<file path="src/rtl/dmem_bus_arbiter_pkg.sv">
// Shared definitions for the data-memory bus arbiter.
//   BUS_W       : width of the data-memory address / data bus
//   HOLD_W      : width of the grant hold counter
//   arb_state_e : arbiter FSM states (ARB_IDLE = no grant, ARB_OWNED = one grant)
//   idx_width() : bits needed to hold a master index (at least 1)
package dmem_bus_arbiter_pkg;

  localparam int unsigned BUS_W  = 8;
  localparam int unsigned HOLD_W = 8;

  typedef enum logic [0:0] {
    ARB_IDLE  = 1'b0,
    ARB_OWNED = 1'b1
  } arb_state_e;

  function automatic int unsigned idx_width(input int unsigned n);
    return (n > 1) ? $clog2(n) : 1;
  endfunction

endpackage

</file>
<file path="src/rtl/dmem_bus_arbiter_rr_pick.sv">
// Combinational round-robin select.
//   req        : request vector
//   mask       : masters excluded from selection
//   last       : index of the most recent owner; the search starts at last+1
//   winner     : one-hot winner (zero when nothing is eligible)
//   winner_idx : binary index of the winner
//   valid      : some master was selected
module rr_pick
  import dmem_bus_arbiter_pkg::*;
#(
  parameter  int unsigned NUM_MST = 4,
  localparam int unsigned IDX_W   = idx_width(NUM_MST)
) (
  input  logic [NUM_MST-1:0] req,
  input  logic [NUM_MST-1:0] mask,
  input  logic [IDX_W-1:0]   last,
  output logic [NUM_MST-1:0] winner,
  output logic [IDX_W-1:0]   winner_idx,
  output logic               valid
);

  logic [NUM_MST-1:0] eligible;
  logic [IDX_W-1:0]   scan_idx;

  assign eligible = req & ~mask;

  // Visit last+1, last+2, ... wrapping modulo NUM_MST; last itself is visited
  // last of all, so the previous owner has the lowest priority.
  always_comb begin
    winner     = '0;
    winner_idx = '0;
    valid      = 1'b0;
    scan_idx   = '0;
    for (int unsigned k = 1; k <= NUM_MST; k++) begin
      scan_idx = IDX_W'((32'(last) + k) % NUM_MST);
      if (!valid && eligible[scan_idx]) begin
        valid      = 1'b1;
        winner_idx = scan_idx;
      end
    end
    winner[winner_idx] = valid;
  end

endmodule

</file>
<file path="src/rtl/dmem_bus_arbiter.sv">
// Round-robin arbiter for the shared 8-bit data-memory bus.
//   clk, rst_n           : clock, asynchronous active-low reset
//   mst_req              : per-master level request
//   mst_grant            : registered per-master grant, one-hot or zero
//   mst_addr/mst_wdata   : master i bus fields in bits [8i+7:8i]
//   mst_wr/mst_rd        : per-master strobes
//   slv_addr/wr/rd/wdata : bus fields of the current owner, zero when idle
//   busy                 : a grant is active
//   hold_timeout         : one-cycle pulse after the watchdog revoked a grant
// A grant is kept while its owner requests; the watchdog revokes a grant after
// MAX_HOLD consecutive cycles (0 disables it) and masks that master until it
// drops its request.
module dmem_bus_arbiter
  import dmem_bus_arbiter_pkg::*;
#(
  parameter int unsigned NUM_MST  = 4,
  parameter int unsigned MAX_HOLD = 64
) (
  input  logic                       clk,
  input  logic                       rst_n,
  input  logic [NUM_MST-1:0]         mst_req,
  output logic [NUM_MST-1:0]         mst_grant,
  input  logic [BUS_W*NUM_MST-1:0]   mst_addr,
  input  logic [NUM_MST-1:0]         mst_wr,
  input  logic [NUM_MST-1:0]         mst_rd,
  input  logic [BUS_W*NUM_MST-1:0]   mst_wdata,
  output logic [BUS_W-1:0]           slv_addr,
  output logic                       slv_wr,
  output logic                       slv_rd,
  output logic [BUS_W-1:0]           slv_wdata,
  output logic                       busy,
  output logic                       hold_timeout
);

  localparam int unsigned IDX_W = idx_width(NUM_MST);
  localparam logic [HOLD_W-1:0] HOLD_LAST = HOLD_W'(MAX_HOLD - 1);
  localparam logic WDOG_EN = (MAX_HOLD != 0);

  arb_state_e          state_q, state_d;
  logic [NUM_MST-1:0]  grant_q, grant_d;
  logic [NUM_MST-1:0]  mask_q, mask_d;
  logic [IDX_W-1:0]    last_q, last_d;
  logic [HOLD_W-1:0]   hold_cnt_q, hold_cnt_d;
  logic                hold_timeout_q, hold_timeout_d;

  logic [NUM_MST-1:0]  cand_req;
  logic [NUM_MST-1:0]  pick_onehot;
  logic [IDX_W-1:0]    pick_idx;
  logic                pick_valid;
  logic                owner_req;
  logic                hold_expired;

  // The current owner is excluded from candidacy, so the same pick serves the
  // idle case (grant_q is zero), a release and a watchdog revocation.
  assign cand_req = mst_req & ~grant_q;

  rr_pick #(
    .NUM_MST (NUM_MST)
  ) u_rr_pick (
    .req        (cand_req),
    .mask       (mask_q),
    .last       (last_q),
    .winner     (pick_onehot),
    .winner_idx (pick_idx),
    .valid      (pick_valid)
  );

  assign owner_req    = |(mst_req & grant_q);
  assign hold_expired = WDOG_EN && (hold_cnt_q == HOLD_LAST);

  always_comb begin
    state_d        = state_q;
    grant_d        = grant_q;
    last_d         = last_q;
    hold_cnt_d     = hold_cnt_q;
    hold_timeout_d = 1'b0;
    // A mask bit survives only while its master keeps requesting.
    mask_d         = mask_q & mst_req;

    case (state_q)
      ARB_IDLE: begin
        if (pick_valid) begin
          state_d    = ARB_OWNED;
          grant_d    = pick_onehot;
          last_d     = pick_idx;
          hold_cnt_d = '0;
        end
      end
      ARB_OWNED: begin
        if (owner_req && !hold_expired) begin
          hold_cnt_d = hold_cnt_q + HOLD_W'(1);
        end else begin
          // Revocation only applies to an owner still requesting; a voluntary
          // release on the expiry cycle is an ordinary release.
          if (owner_req) begin
            hold_timeout_d = 1'b1;
            mask_d         = mask_d | grant_q;
          end
          hold_cnt_d = '0;
          if (pick_valid) begin
            grant_d = pick_onehot;
            last_d  = pick_idx;
          end else begin
            state_d = ARB_IDLE;
            grant_d = '0;
          end
        end
      end
      default: begin
        state_d = ARB_IDLE;
        grant_d = '0;
      end
    endcase
  end

  always_ff @(posedge clk or negedge rst_n) begin
    if (!rst_n) begin
      state_q        <= ARB_IDLE;
      grant_q        <= '0;
      mask_q         <= '0;
      last_q         <= IDX_W'(NUM_MST - 1);
      hold_cnt_q     <= '0;
      hold_timeout_q <= 1'b0;
    end else begin
      state_q        <= state_d;
      grant_q        <= grant_d;
      mask_q         <= mask_d;
      last_q         <= last_d;
      hold_cnt_q     <= hold_cnt_d;
      hold_timeout_q <= hold_timeout_d;
    end
  end

  // AND-OR merge from the registered grant: at most one term is non-zero.
  always_comb begin
    slv_addr  = '0;
    slv_wr    = 1'b0;
    slv_rd    = 1'b0;
    slv_wdata = '0;
    for (int unsigned i = 0; i < NUM_MST; i++) begin
      slv_addr  = slv_addr  | (mst_addr[BUS_W*i +: BUS_W]  & {BUS_W{grant_q[i]}});
      slv_wdata = slv_wdata | (mst_wdata[BUS_W*i +: BUS_W] & {BUS_W{grant_q[i]}});
      slv_wr    = slv_wr    | (mst_wr[i] & grant_q[i]);
      slv_rd    = slv_rd    | (mst_rd[i] & grant_q[i]);
    end
  end

  assign mst_grant    = grant_q;
  assign busy         = (state_q == ARB_OWNED);
  assign hold_timeout = hold_timeout_q;

endmodule

</file>
<file path="config.mk">
export PLATFORM = ihp-sg13g2
export DESIGN_NAME = dmem_bus_arbiter
export DESIGN_NICKNAME = d
export VERILOG_FILES = /design/src/rtl/dmem_bus_arbiter_pkg.sv /design/src/rtl/dmem_bus_arbiter_rr_pick.sv /design/src/rtl/dmem_bus_arbiter.sv
export SDC_FILE = /design/constraint.sdc
export NUM_CORES = 1
export LEC_CHECK = 0
export BUFFER_PORTS_ARGS = -buffer_cell sg13g2_buf_2
export CELL_PAD_IN_SITES_DETAIL_PLACEMENT = 1
export CELL_PAD_IN_SITES_GLOBAL_PLACEMENT = 1
export CORE_UTILIZATION = 34
export DETAILED_ROUTE_END_ITERATION = 12
export GPL_TIMING_DRIVEN = 0
export HOLD_SLACK_MARGIN = 0.12
export PLACE_DENSITY_LB_ADDON = 0.1
export SLEW_MARGIN = 30
export SYNTH_ARGS = -nofsm -noshare
export SYNTH_HDL_FRONTEND = slang
export SYNTH_HIERARCHICAL = 1
export SYNTH_SLANG_ARGS = --single-unit
</file>
<file path="constraint.sdc">
create_clock -name clk -period 2.6 [get_ports clk]
set_clock_uncertainty 0.15 [all_clocks]
set_input_delay 0.13 -clock clk [delete_from_list [all_inputs] [get_ports clk]]
set_output_delay 0.13 -clock clk [all_outputs]
set_load 0.02 [all_outputs]
</file>
==> summary.txt, run 1 <==
Synth
  • Mapped Cells: around 190
  • Netlist Area Pre-Place: 2558 µm²
  • Area contributors post-synth: dfrbpq_1, a22oi_1, nand2_1
  • Most numerous cell in the Yosys netlist: a22oi_1
  • Post-synthesis sequential area ratio: 0.3832
  • Yosys top cell by area: dfrbpq_1
  • Post-synth top flop: dfrbpq_1
  • Netlist cell types: 27
  • Syn avg cell area: between 10 and 15 µm²
  • Top cells by count, synth: a22oi_1, nand2_1, dfrbpq_1
  • #FFs+latches synth: 20
  • YS warnings: 4
  • Top cell type's share of synthesized area: 0.3832
  • Post-Syn Nets: between 200 and 300

Clock tree
  • Max Buffers Root-to-Sink: 2
  • Root Buffer: buf_4
  • Clock latency at the later pin of the worst-skew pair: 0.19 ns
  • Cts bufs inserted: 5
  • CTS clk-pin slew, worst paths: 0.04 ns
  • Post-CTS setup buffer count: 0
  • TritonCTS clock tree: built
  • H-Tree Depth: 2
  • Clock Sinks: 20

Floorplanning
  • Core area: 7185 µm²
  • Initial core utilization: 0.3561
  • Rows: 22
  • Tap Count: 0
  • Die Wd: 121.7 µm
  • Io pins: 102
  • Die H: 121.7 µm
  • Die ar.: 14820 µm²

Detailed routing
  • DR iter-0 viols: 112
  • Routed via count: 1800
  • Final wirelength: 8925 µm
  • Metal2 Wirelength: 4467 µm
  • Metal4 Wirelength: 80 µm
  • DR vias/cell: 5.806
  • First-pass iteration count of the detailed router: 4
  • Final ANT Viol Nets: 0
  • Drt wl/cell: 28.79 µm
  • Length of routed Metal3 wiring: 4377 µm
  • DR DRC count: 0

Timing
  • RSZ-0062 raised after global routing: no
  • Slew Limit Fails: 0
  • Pins over their fanout limit: 0
  • Final Cycle Share: 0.7511
  • Worst setup margin: 0.6471 ns
  • Rel. slew slack: 0.8701
  • Max Clk Rate: 512.1 MHz
  • Slew @ Worst Pin: ~0.33 ns
  • Hold slack: 0.1323 ns
  • Final Hold Vio Count: 0
  • Final TNS setup: 0 ns
  • Crit path time final: 1.953 ns
  • Setup Viol. Count Final: 0

Run status
  • Status: finished, final reports clean

Critical path
  • R2r setup slk: approximately 0.65 ns
  • CP Data Arrival Time: 1.86 ns
  • Critical Path End: mst_grant[3]
  • Setup crit start kind: flip-flop
  • CP Capture Type: flip-flop
  • R2R depth: 10
  • R2r startpoint: mst_grant[1]
  • CP startpoint: mst_grant[1]
  • R2R Path End: mst_grant[3]
  • Worst endpoint required time: around 2.5 ns
  • CP Class: reg2reg
  • Crit-path max FO: 8

Global routing
  • Largest net degree at the start of global routing: 9
  • Number of global-route vias before repair: 1940
  • Initial antenna violation count: 0
  • Grt total ovfl: 0
  • First-pass GRT wire length: between 10000 and 15000 µm
  • Overall routing resource usage: 0.08160

Pwr
  • Net Sw Frac: 0.3918
  • Sw Pwr: 571.3 µW
  • Power Density: just under 400 nW/µm²
  • Leak Pwr: 0.2037 µW
  • Clock share of power: 0.095
  • Combinational share of power: 0.547
  • Register share of total power: 0.358
  • Power Internal: 886.7 µW
  • Maximum vdd drop: 0.002660 V

Placement
  • Cells after DPL: 301
  • Gpl congestion: around 0.45
  • Dpl hpwl: 7360 µm
  • Port-buffer cells: 101
  • Place WS: 0.6582 ns

Run
  • Maxcap violations: 0

Hold path
  • Min-Delay Path Class: reg2reg

Layout
  • Final Non-Filler Cells: slightly above 300
  • Share of layout cells above drive strength 1: 0.3613
  • Area grow syn2layout: 44.89%
  • Nets: 390
  • Diode count: 0
-- per-layer routing --
metal	up-vias	global-route usage	share of wire
Metal1	943	-	-
Metal2	843	0.2039	0.50
Metal3	14	0.1309	0.49
Metal4	0	0	0.0090
Metal5	-	0	0
-- power groups by stage --
stage | logic [µW] | registers [µW] | clock network [µW]
after floorplan | 461 | 535 | 0
after global placement | 754 | 525 | 0
after detailed placement | 792 | 528 | 0
after CTS | 800 | 523 | 143
after global routing | 881 | 529 | 154
final | 797 | 522 | 139
-- worst min-delay path by stage --
stage,from,end,slack [ns],cells after the start
2_1_floorplan,rst_n,busy,0.08,0
3_3_place_gp,mask_q[2],mask_q[2],0.12,2
3_5_place_dp,mask_q[2],mask_q[2],0.13,2
4_1_cts,mask_q[2],mask_q[2],0.14,2
5_1_grt,rst_n,mst_grant[1],0.15,2
6_report,mask_q[2],mask_q[2],0.13,2
-- cells by family (layout without fill, tap and decap cells) --
group | count (synthesis) | count (layout) | share of synthesized area
mux | 2 | 2 | 0.01561
buf+inv | 24 | 147 | 0.05748
simple gates | 71 | 71 | 0.2427
xor+xnor | 6 | 6 | 0.03406
flops | 20 | 20 | 0.3832
compound gates | 64 | 64 | 0.2669
-- state kept, by name, indices dropped and copies added (netlist names) --
| register | cells |
|---|---|
| mst_grant | 4 |
| last_q | 2 |
| mask_q | 4 |
| hold_timeout | 1 |
| busy | 1 |
| hold_cnt_q | 8 |
-- critical path, stage by stage (launching register included) --
cell and delay (ns):
dfrbpq_1 0.21, buf_1 0.12, buf_1 0.20, nor2b_1 0.07, nor2b_2 0.12, nor2b_1 0.10, nand2b_1 0.21, nor2_1 0.29
a21oi_2 0.08, buf_1 0.17, o21ai_1 0.10
-- area by class of cell --
cell class,count,area [µm²]
Fill cell,552,3478
Multi-Input combinational cell,143,1432
Timing Repair Buffer,118,1076
Sequential cell,20,979.8
Inverter,15,81.65
Clock buffer,5,72.58
Buffer,9,65.32
-- timing repair --
action | CTS | global route
endpoints found under the hold margin | 4 | 0
resized for setup | 0 | 0
hold buffers | 4 | 0
-- layout by cell type, fill, tap and decap left out, types with 8 or more instances in the layout --
cell type / Yosys / layout
and2_1: 8 / 8
inv_1: 15 / 15
buf_1: 9 / 22
o21ai_1: 15 / 15
a22oi_1: 40 / 40
buf_2: 0 / 101
nand2_1: 26 / 26
dfrbpq_1: 20 / 20
nor2_1: 9 / 9
nor2b_1: 8 / 8
-- stage by stage --
stage | instance area (µm²) | utilization | total power, µW
2_1_floorplan | 2558 | - | 996.3
3_3_place_gp | 3475 | 0.4836 | 1279
3_5_place_dp | 3569 | 0.4967 | 1320
4_1_cts | 3707 | 0.5159 | 1466
5_1_grt | 3707 | 0.5159 | 1564
6_report | 3707 | 0.5159 | 1458
No activity file was read; power rests on OpenSTA's default activity.
==> run 2: changes to the inputs <==
--- a/config.mk
+++ b/config.mk
@@ -8,7 +8,7 @@
 export BUFFER_PORTS_ARGS = -buffer_cell sg13g2_buf_2
 export CELL_PAD_IN_SITES_DETAIL_PLACEMENT = 1
 export CELL_PAD_IN_SITES_GLOBAL_PLACEMENT = 1
-export CORE_UTILIZATION = 34
+export CORE_UTILIZATION = 29
 export DETAILED_ROUTE_END_ITERATION = 12
 export GPL_TIMING_DRIVEN = 0
 export HOLD_SLACK_MARGIN = 0.12
==> constraint.sdc (replaced) <==
create_clock -name clk -period 1.73 [get_ports clk]
set_clock_uncertainty 0.15 [all_clocks]
set_input_delay 0.0865 -clock clk [delete_from_list [all_inputs] [get_ports clk]]
set_output_delay 0.0865 -clock clk [all_outputs]
set_load 0.02 [all_outputs]
==> summary.txt, run 2 (synthesis results as in run 1) <==
Run status
  • Status: finished, final reports clean

Timing
  • Max Clk Rate: 625.8 MHz
  • Slew Limit Fails: 0
  • Setup Viol. Count Final: 0
  • Crit path time final: 1.598 ns
  • Slew @ Worst Pin: 0.3469 ns
  • Rel. slew slack: 0.8616
  • Final Hold Vio Count: 0
  • RSZ-0062 raised after global routing: no
  • Pins over their fanout limit: 0
  • Final Cycle Share: 0.9237

Critical path
  • Largest stage delay on the critical path: 0.36 ns
  • CP Data Arrival Time: 1.51 ns
  • CP cell instances: dlygate4sd3_1 > buf_2 > nor2b_1 > nor2b_2 > nor2b_1 > a221oi_1 > and2_1 > and2_1 > o21ai_1 > o21ai_1
  • CP Capture Type: flip-flop
  • Setup crit start kind: input port
  • Worst endpoint required time: 1.64 ns
  • Cell family with most CP delay: simple AND/OR/NAND/NOR gates
  • Crit-path max FO: 6
  • Crit path buf inv count: 2
  • CP max-delay cell: dlygate4sd3_1
  • CP Class: in2reg

Clock tree
  • Cts bufs inserted: 5
  • H-Tree Depth: 2
  • Clock Sinks: 20
  • CTS clk-pin slew, worst paths: 0.04 ns
  • Root Buffer: buf_4
  • TritonCTS clock tree: built
  • Clock latency at the later pin of the worst-skew pair: ~0.19 ns
  • Max Buffers Root-to-Sink: 2

Layout
  • Filler cell count: 651
  • Most common cell after layout, fill and taps aside: buf_2
  • Seq. cell area: ~980 µm²
  • Number of flip-flops in the largest register: 8
  • Diode count: 0
  • Area occupied by multi-input gates: ~1400 µm²
  • Area grow syn2layout: 46.67%
  • Final Non-Filler Cells: 313
  • Nets: about 390
  • Most flop-heavy register: hold_cnt_q
  • Share of layout cells above drive strength 1: 0.3674
  • Commonest non-fill, non-tap cells in the layout: buf_2, a22oi_1, nand2_1

Pwr
  • Leak Pwr: between 0.2 and 0.3 µW
  • Combinational share of power: 0.550
  • Net Sw Frac: 0.3936
  • Power Internal: 1336 µW
  • Register share of total power: 0.356
  • Power Density: 587.5 nW/µm²
  • Power, Total: 2204 µW
  • Clock share of power: 0.095
  • Sw Pwr: between 800 and 900 µW
  • Maximum vdd drop: 0.003420 V

Global routing
  • Number of global-route vias before repair: 1916
  • Initial antenna violation count: 0
  • Grt total ovfl: 0
  • Most used routing layer: Metal2
  • GR Util Metal2: 0.1663
  • First-pass GRT wire length: between 10000 and 15000 µm
  • Metal3 usage: 0.1342
  • Overall routing resource usage: 0.07438
  • Largest net degree at the start of global routing: 9
  • Metal4 usage: 0

Detailed routing
  • DR vias/cell: 5.725
  • DR DRC count: 0
  • Routed via count: 1792
  • First-pass iteration count of the detailed router: 4
  • Final ANT Viol Nets: 0
  • Drt wl/cell: around 29 µm
  • Final wirelength: between 9000 and 10000 µm
  • DR iter-0 viols: 81

Floorplanning
  • Tap Count: 0
  • Die Wd: 128.9 µm
  • Die H: 128.9 µm
  • Io pins: 102
  • Core area: 8491 µm²
  • Die ar.: 16620 µm²
  • Rows: 24
  • Initial core utilization: 0.3013

Placement
  • Gpl congestion: 0.4560
  • Dpl hpwl: 7709 µm
  • Cells after DPL: between 300 and 400
  • Port-buffer cells: 101

Run
  • Maxcap violations: 0

Hold path
  • Min-Delay Path Class: reg2reg
==> run 2: changes by cell type in the layout (fill, tap and decap cells not counted), sizes merged <==
cell | before | now
buf | 128 | 130
dlygate4sd3 | 4 | 5
==> run 2: routing by layer <==
layer	vias up	share of wire	routed length, µm
Metal1	948	-	-
Metal2	836	0.47	4313
Metal3	8	0.53	4841
Metal4	0	0.0032	29
Metal5	-	0	0
==> run 2: metrics by stage <==
stage	area, µm²	utilization	hold slack, ns	setup slack [ns]	setup TNS (ns)
after floorplan	2558	-	0.03207	0.2475	0
after global placement	3475	0.4092	0.1168	-0.07405	-0.3028
after detailed placement	3569	0.4203	0.1233	-0.03345	-0.07981
after CTS	3727	0.4389	0.1423	0.008625	0
after global routing	3752	0.4419	0.1617	0.004278	0
final	3752	0.4419	0.1403	0.1321	0
==> run 2: final timing paths <==
kind / startpoint / endpoint / slack (ns) / cells past startpoint
worst max-delay path: mst_req[1] / mst_grant[1] / 0.13 / 10
worst min-delay path: mask_q[2] / mask_q[2] / 0.14 / 2
worst max register to register: mst_grant[1] / mst_grant[1] / 0.20 / 9
worst min register to register: mask_q[2] / mask_q[2] / 0.14 / 2
max in group asynchronous: rst_n / mask_q[0] / 0.66 / 4
min in group asynchronous: rst_n / mst_grant[3] / 0.47 / 3
==> run 2: final cells by class <==
class / count / share of cell area
Buffer: 9 / 0.01741
Clock buffer: 5 / 0.01934
Inverter: 15 / 0.02176
Multi-Input combinational cell: 143 / 0.3854
Sequential cell: 20 / 0.2611
Timing Repair Buffer: 121 / 0.2950
==> run 2: worst register-to-register path: cells and delay by family (launching register included) <==
kind            cells  stage delay [ns]
buf+inv             1             0.11
compound gates      3             0.38
flops               1             0.20
simple gates        5             0.58
==> run 2: what timing repair did <==
| item | 4_1_cts | 5_1_grt |
|---|---|---|
| hold buffers | 5 | 0 |
| hold endpoints to repair | 8 | 0 |
| resized for setup | 1 | 2 |
| setup buffers | 0 | 2 |
| setup endpoints to repair | 6 | 9 |
| pin swaps | 0 | 2 |
==> run 2: power by group through the flow <==
stage	Sequential, µW	Clock (µW)	Combinational [µW]
floorplan	805	0	693
finish	784	208	1210
detailed placement	793	0	1200
global route	792	238	1340
global placement	789	0	1150
CTS	785	217	1220
==> run 3: changes to the inputs <==
--- a/config.mk
+++ b/config.mk
@@ -8,11 +8,13 @@
 export BUFFER_PORTS_ARGS = -buffer_cell sg13g2_buf_2
 export CELL_PAD_IN_SITES_DETAIL_PLACEMENT = 1
 export CELL_PAD_IN_SITES_GLOBAL_PLACEMENT = 1
+export CORE_ASPECT_RATIO = 0.9
 export CORE_UTILIZATION = 29
 export DETAILED_ROUTE_END_ITERATION = 12
 export GPL_TIMING_DRIVEN = 0
 export HOLD_SLACK_MARGIN = 0.12
 export PLACE_DENSITY_LB_ADDON = 0.1
+export RECOVER_POWER = 100
 export SLEW_MARGIN = 30
 export SYNTH_ARGS = -nofsm -noshare
 export SYNTH_HDL_FRONTEND = slang
==> summary.txt, run 3 (synthesis results as in run 1) <==
Timing
  • Pins over their fanout limit: 0
  • Rel. slew slack: 0.8797
  • Slew @ Worst Pin: 0.3017 ns
  • Final Cycle Share: 0.9245
  • Final TNS setup: 0 ns
  • Slew Limit Fails: 0
  • Max Clk Rate: between 600 and 700 MHz
  • Worst setup margin: 0.1306 ns
  • Setup Viol. Count Final: 0
  • RSZ-0062 raised after global routing: no
  • Final Hold Vio Count: 0
  • Crit path time final: 1.599 ns

Placement
  • Port-buffer cells: around 100
  • Gpl congestion: 0.4355
  • Dpl hpwl: a little under 8000 µm
  • Place WS: -0.2176 ns

Layout
  • Commonest non-fill, non-tap cells in the layout: buf_2, buf_1, a22oi_1
  • Diode count: 0
  • Most flop-heavy register: hold_cnt_q
  • Most common cell after layout, fill and taps aside: buf_2
  • Seq. cell area: slightly below 1000 µm²
  • Filler cell count: 671
  • Area grow syn2layout: 46.74%
  • Nets: 400
  • Area occupied by multi-input gates: 1437 µm²
  • Share of layout cells above drive strength 1: 0.2750
  • Number of flip-flops in the largest register: 8

Detailed routing
  • First-pass iteration count of the detailed router: 4
  • Routed via count: 1799
  • Final ANT Viol Nets: 0
  • DR vias/cell: 5.622
  • DR DRC count: 0
  • Drt wl/cell: ~28 µm
  • Final wirelength: 8958 µm
  • DR iter-0 viols: 88

Global routing
  • Overall routing resource usage: 0.07300
  • Grt total ovfl: 0
  • First-pass GRT wire length: ~14000 µm
  • Number of global-route vias before repair: 1873
  • Largest net degree at the start of global routing: 9
  • Initial antenna violation count: 0

Pwr
  • Leak Pwr: 0.2845 µW
  • Maximum vdd drop: 0.004621 V
  • Power Density: 575.9 nW/µm²

Floorplanning
  • Core area: 8555 µm²
  • Die H: 124.1 µm
  • Tap Count: 0
  • Die ar.: between 15000 and 20000 µm²
  • Initial core utilization: 0.2990
  • Rows: 23
  • Io pins: about 100
  • Die Wd: 134.0 µm

Critical path
  • CP Capture Type: flip-flop
  • Largest stage delay on the critical path: 0.36 ns
  • Setup crit start kind: input port
  • CP Class: in2reg
  • CP Data Arrival Time: 1.50 ns
  • CP max-delay cell: dlygate4sd3_1
  • CP cell instances: dlygate4sd3_1 > buf_2 > nor2b_1 > nor2b_2 > buf_1 > nand3_1 > nand4_1 > buf_1 > and2_1 > and2_1 > o21ai_1 > o21ai_1
  • Worst endpoint required time: 1.63 ns
  • Crit-path max FO: 4

Clock tree
  • Clock Sinks: 20
  • CTS clk-pin slew, worst paths: ~0.040 ns
  • H-Tree Depth: 2
  • Root Buffer: buf_4
  • TritonCTS clock tree: built
  • Clock latency at the later pin of the worst-skew pair: 0.18 ns
  • Cts bufs inserted: 5
  • Max Buffers Root-to-Sink: 2

Hold path
  • Min-Delay Path Class: reg2reg

Run status
  • Status: finished, final reports clean

Run
  • Maxcap violations: 0
==> run 3: timing repair <==
action / 4_1_cts / 5_1_grt
gates resized for setup: 2 / 2
hold buffers: 5 / 0
setup buffers: 5 / 5
pin swaps: 1 / 3
hold endpoints to repair: 8 / 0
endpoints found under the setup margin: 11 / 11
==> run 3: worst max-delay path: cells and delay by family <==
kind	cells	cell delay (ns)
buffers and inverters	4	0.68
and+or+nand+nor	6	0.61
AOI/OAI and AO/OA	2	0.12
==> run 3: report_power, final <==
part	total (µW)	internal [µW]	switching [µW]
registers	789	744	45.6
logic	1170	451	716
clock network	206	106	99.6
total	2160	1300	861
==> run 3: layer usage <==
| layer | GRT usage | vias to the layer above | routed length, µm |
|---|---|---|---|
| Metal1 | - | 962 | - |
| Metal2 | 0.2076 | 815 | 5549 |
| Metal3 | 0.09705 | 22 | 3223 |
| Metal4 | 0 | 0 | 185 |
| Metal5 | 0 | - | 0 |
==> run 3: through the flow <==
step                total power (µW)  area, µm²    util  hold WS (ns)  std cells
CTS                             2230       3765  0.4401        0.1428        316
finish                          2162       3754  0.4388        0.1374        320
global placement                1928       3475  0.4062        0.1166        288
floorplan                       1497       2558       -       0.03207        187
detailed placement              1994       3569  0.4172        0.1173        301
global route                    2327       3754  0.4388        0.1694        320
==> run 3: final cells by class <==
type / count / area share
repair buffers: 129 / 0.2997
plain buffers: 8 / 0.01547
multi-input cells: 143 / 0.3828
inverters: 15 / 0.02175
clock buffers: 5 / 0.01933
flip-flops and latches: 20 / 0.2610
==> run 3: final timing paths <==
path | depth (start not counted) | from | slack (ns) | end
worst min-delay path | 2 | mask_q[2] | 0.14 | mask_q[2]
worst min register to register | 2 | mask_q[2] | 0.14 | mask_q[2]
worst max-delay path | 12 | mst_req[1] | 0.13 | mst_grant[1]
worst max register to register | 11 | mst_grant[1] | 0.15 | mst_grant[1]
min in group asynchronous | 3 | rst_n | 0.46 | last_q[1]
max in group asynchronous | 4 | rst_n | 0.66 | mask_q[3]
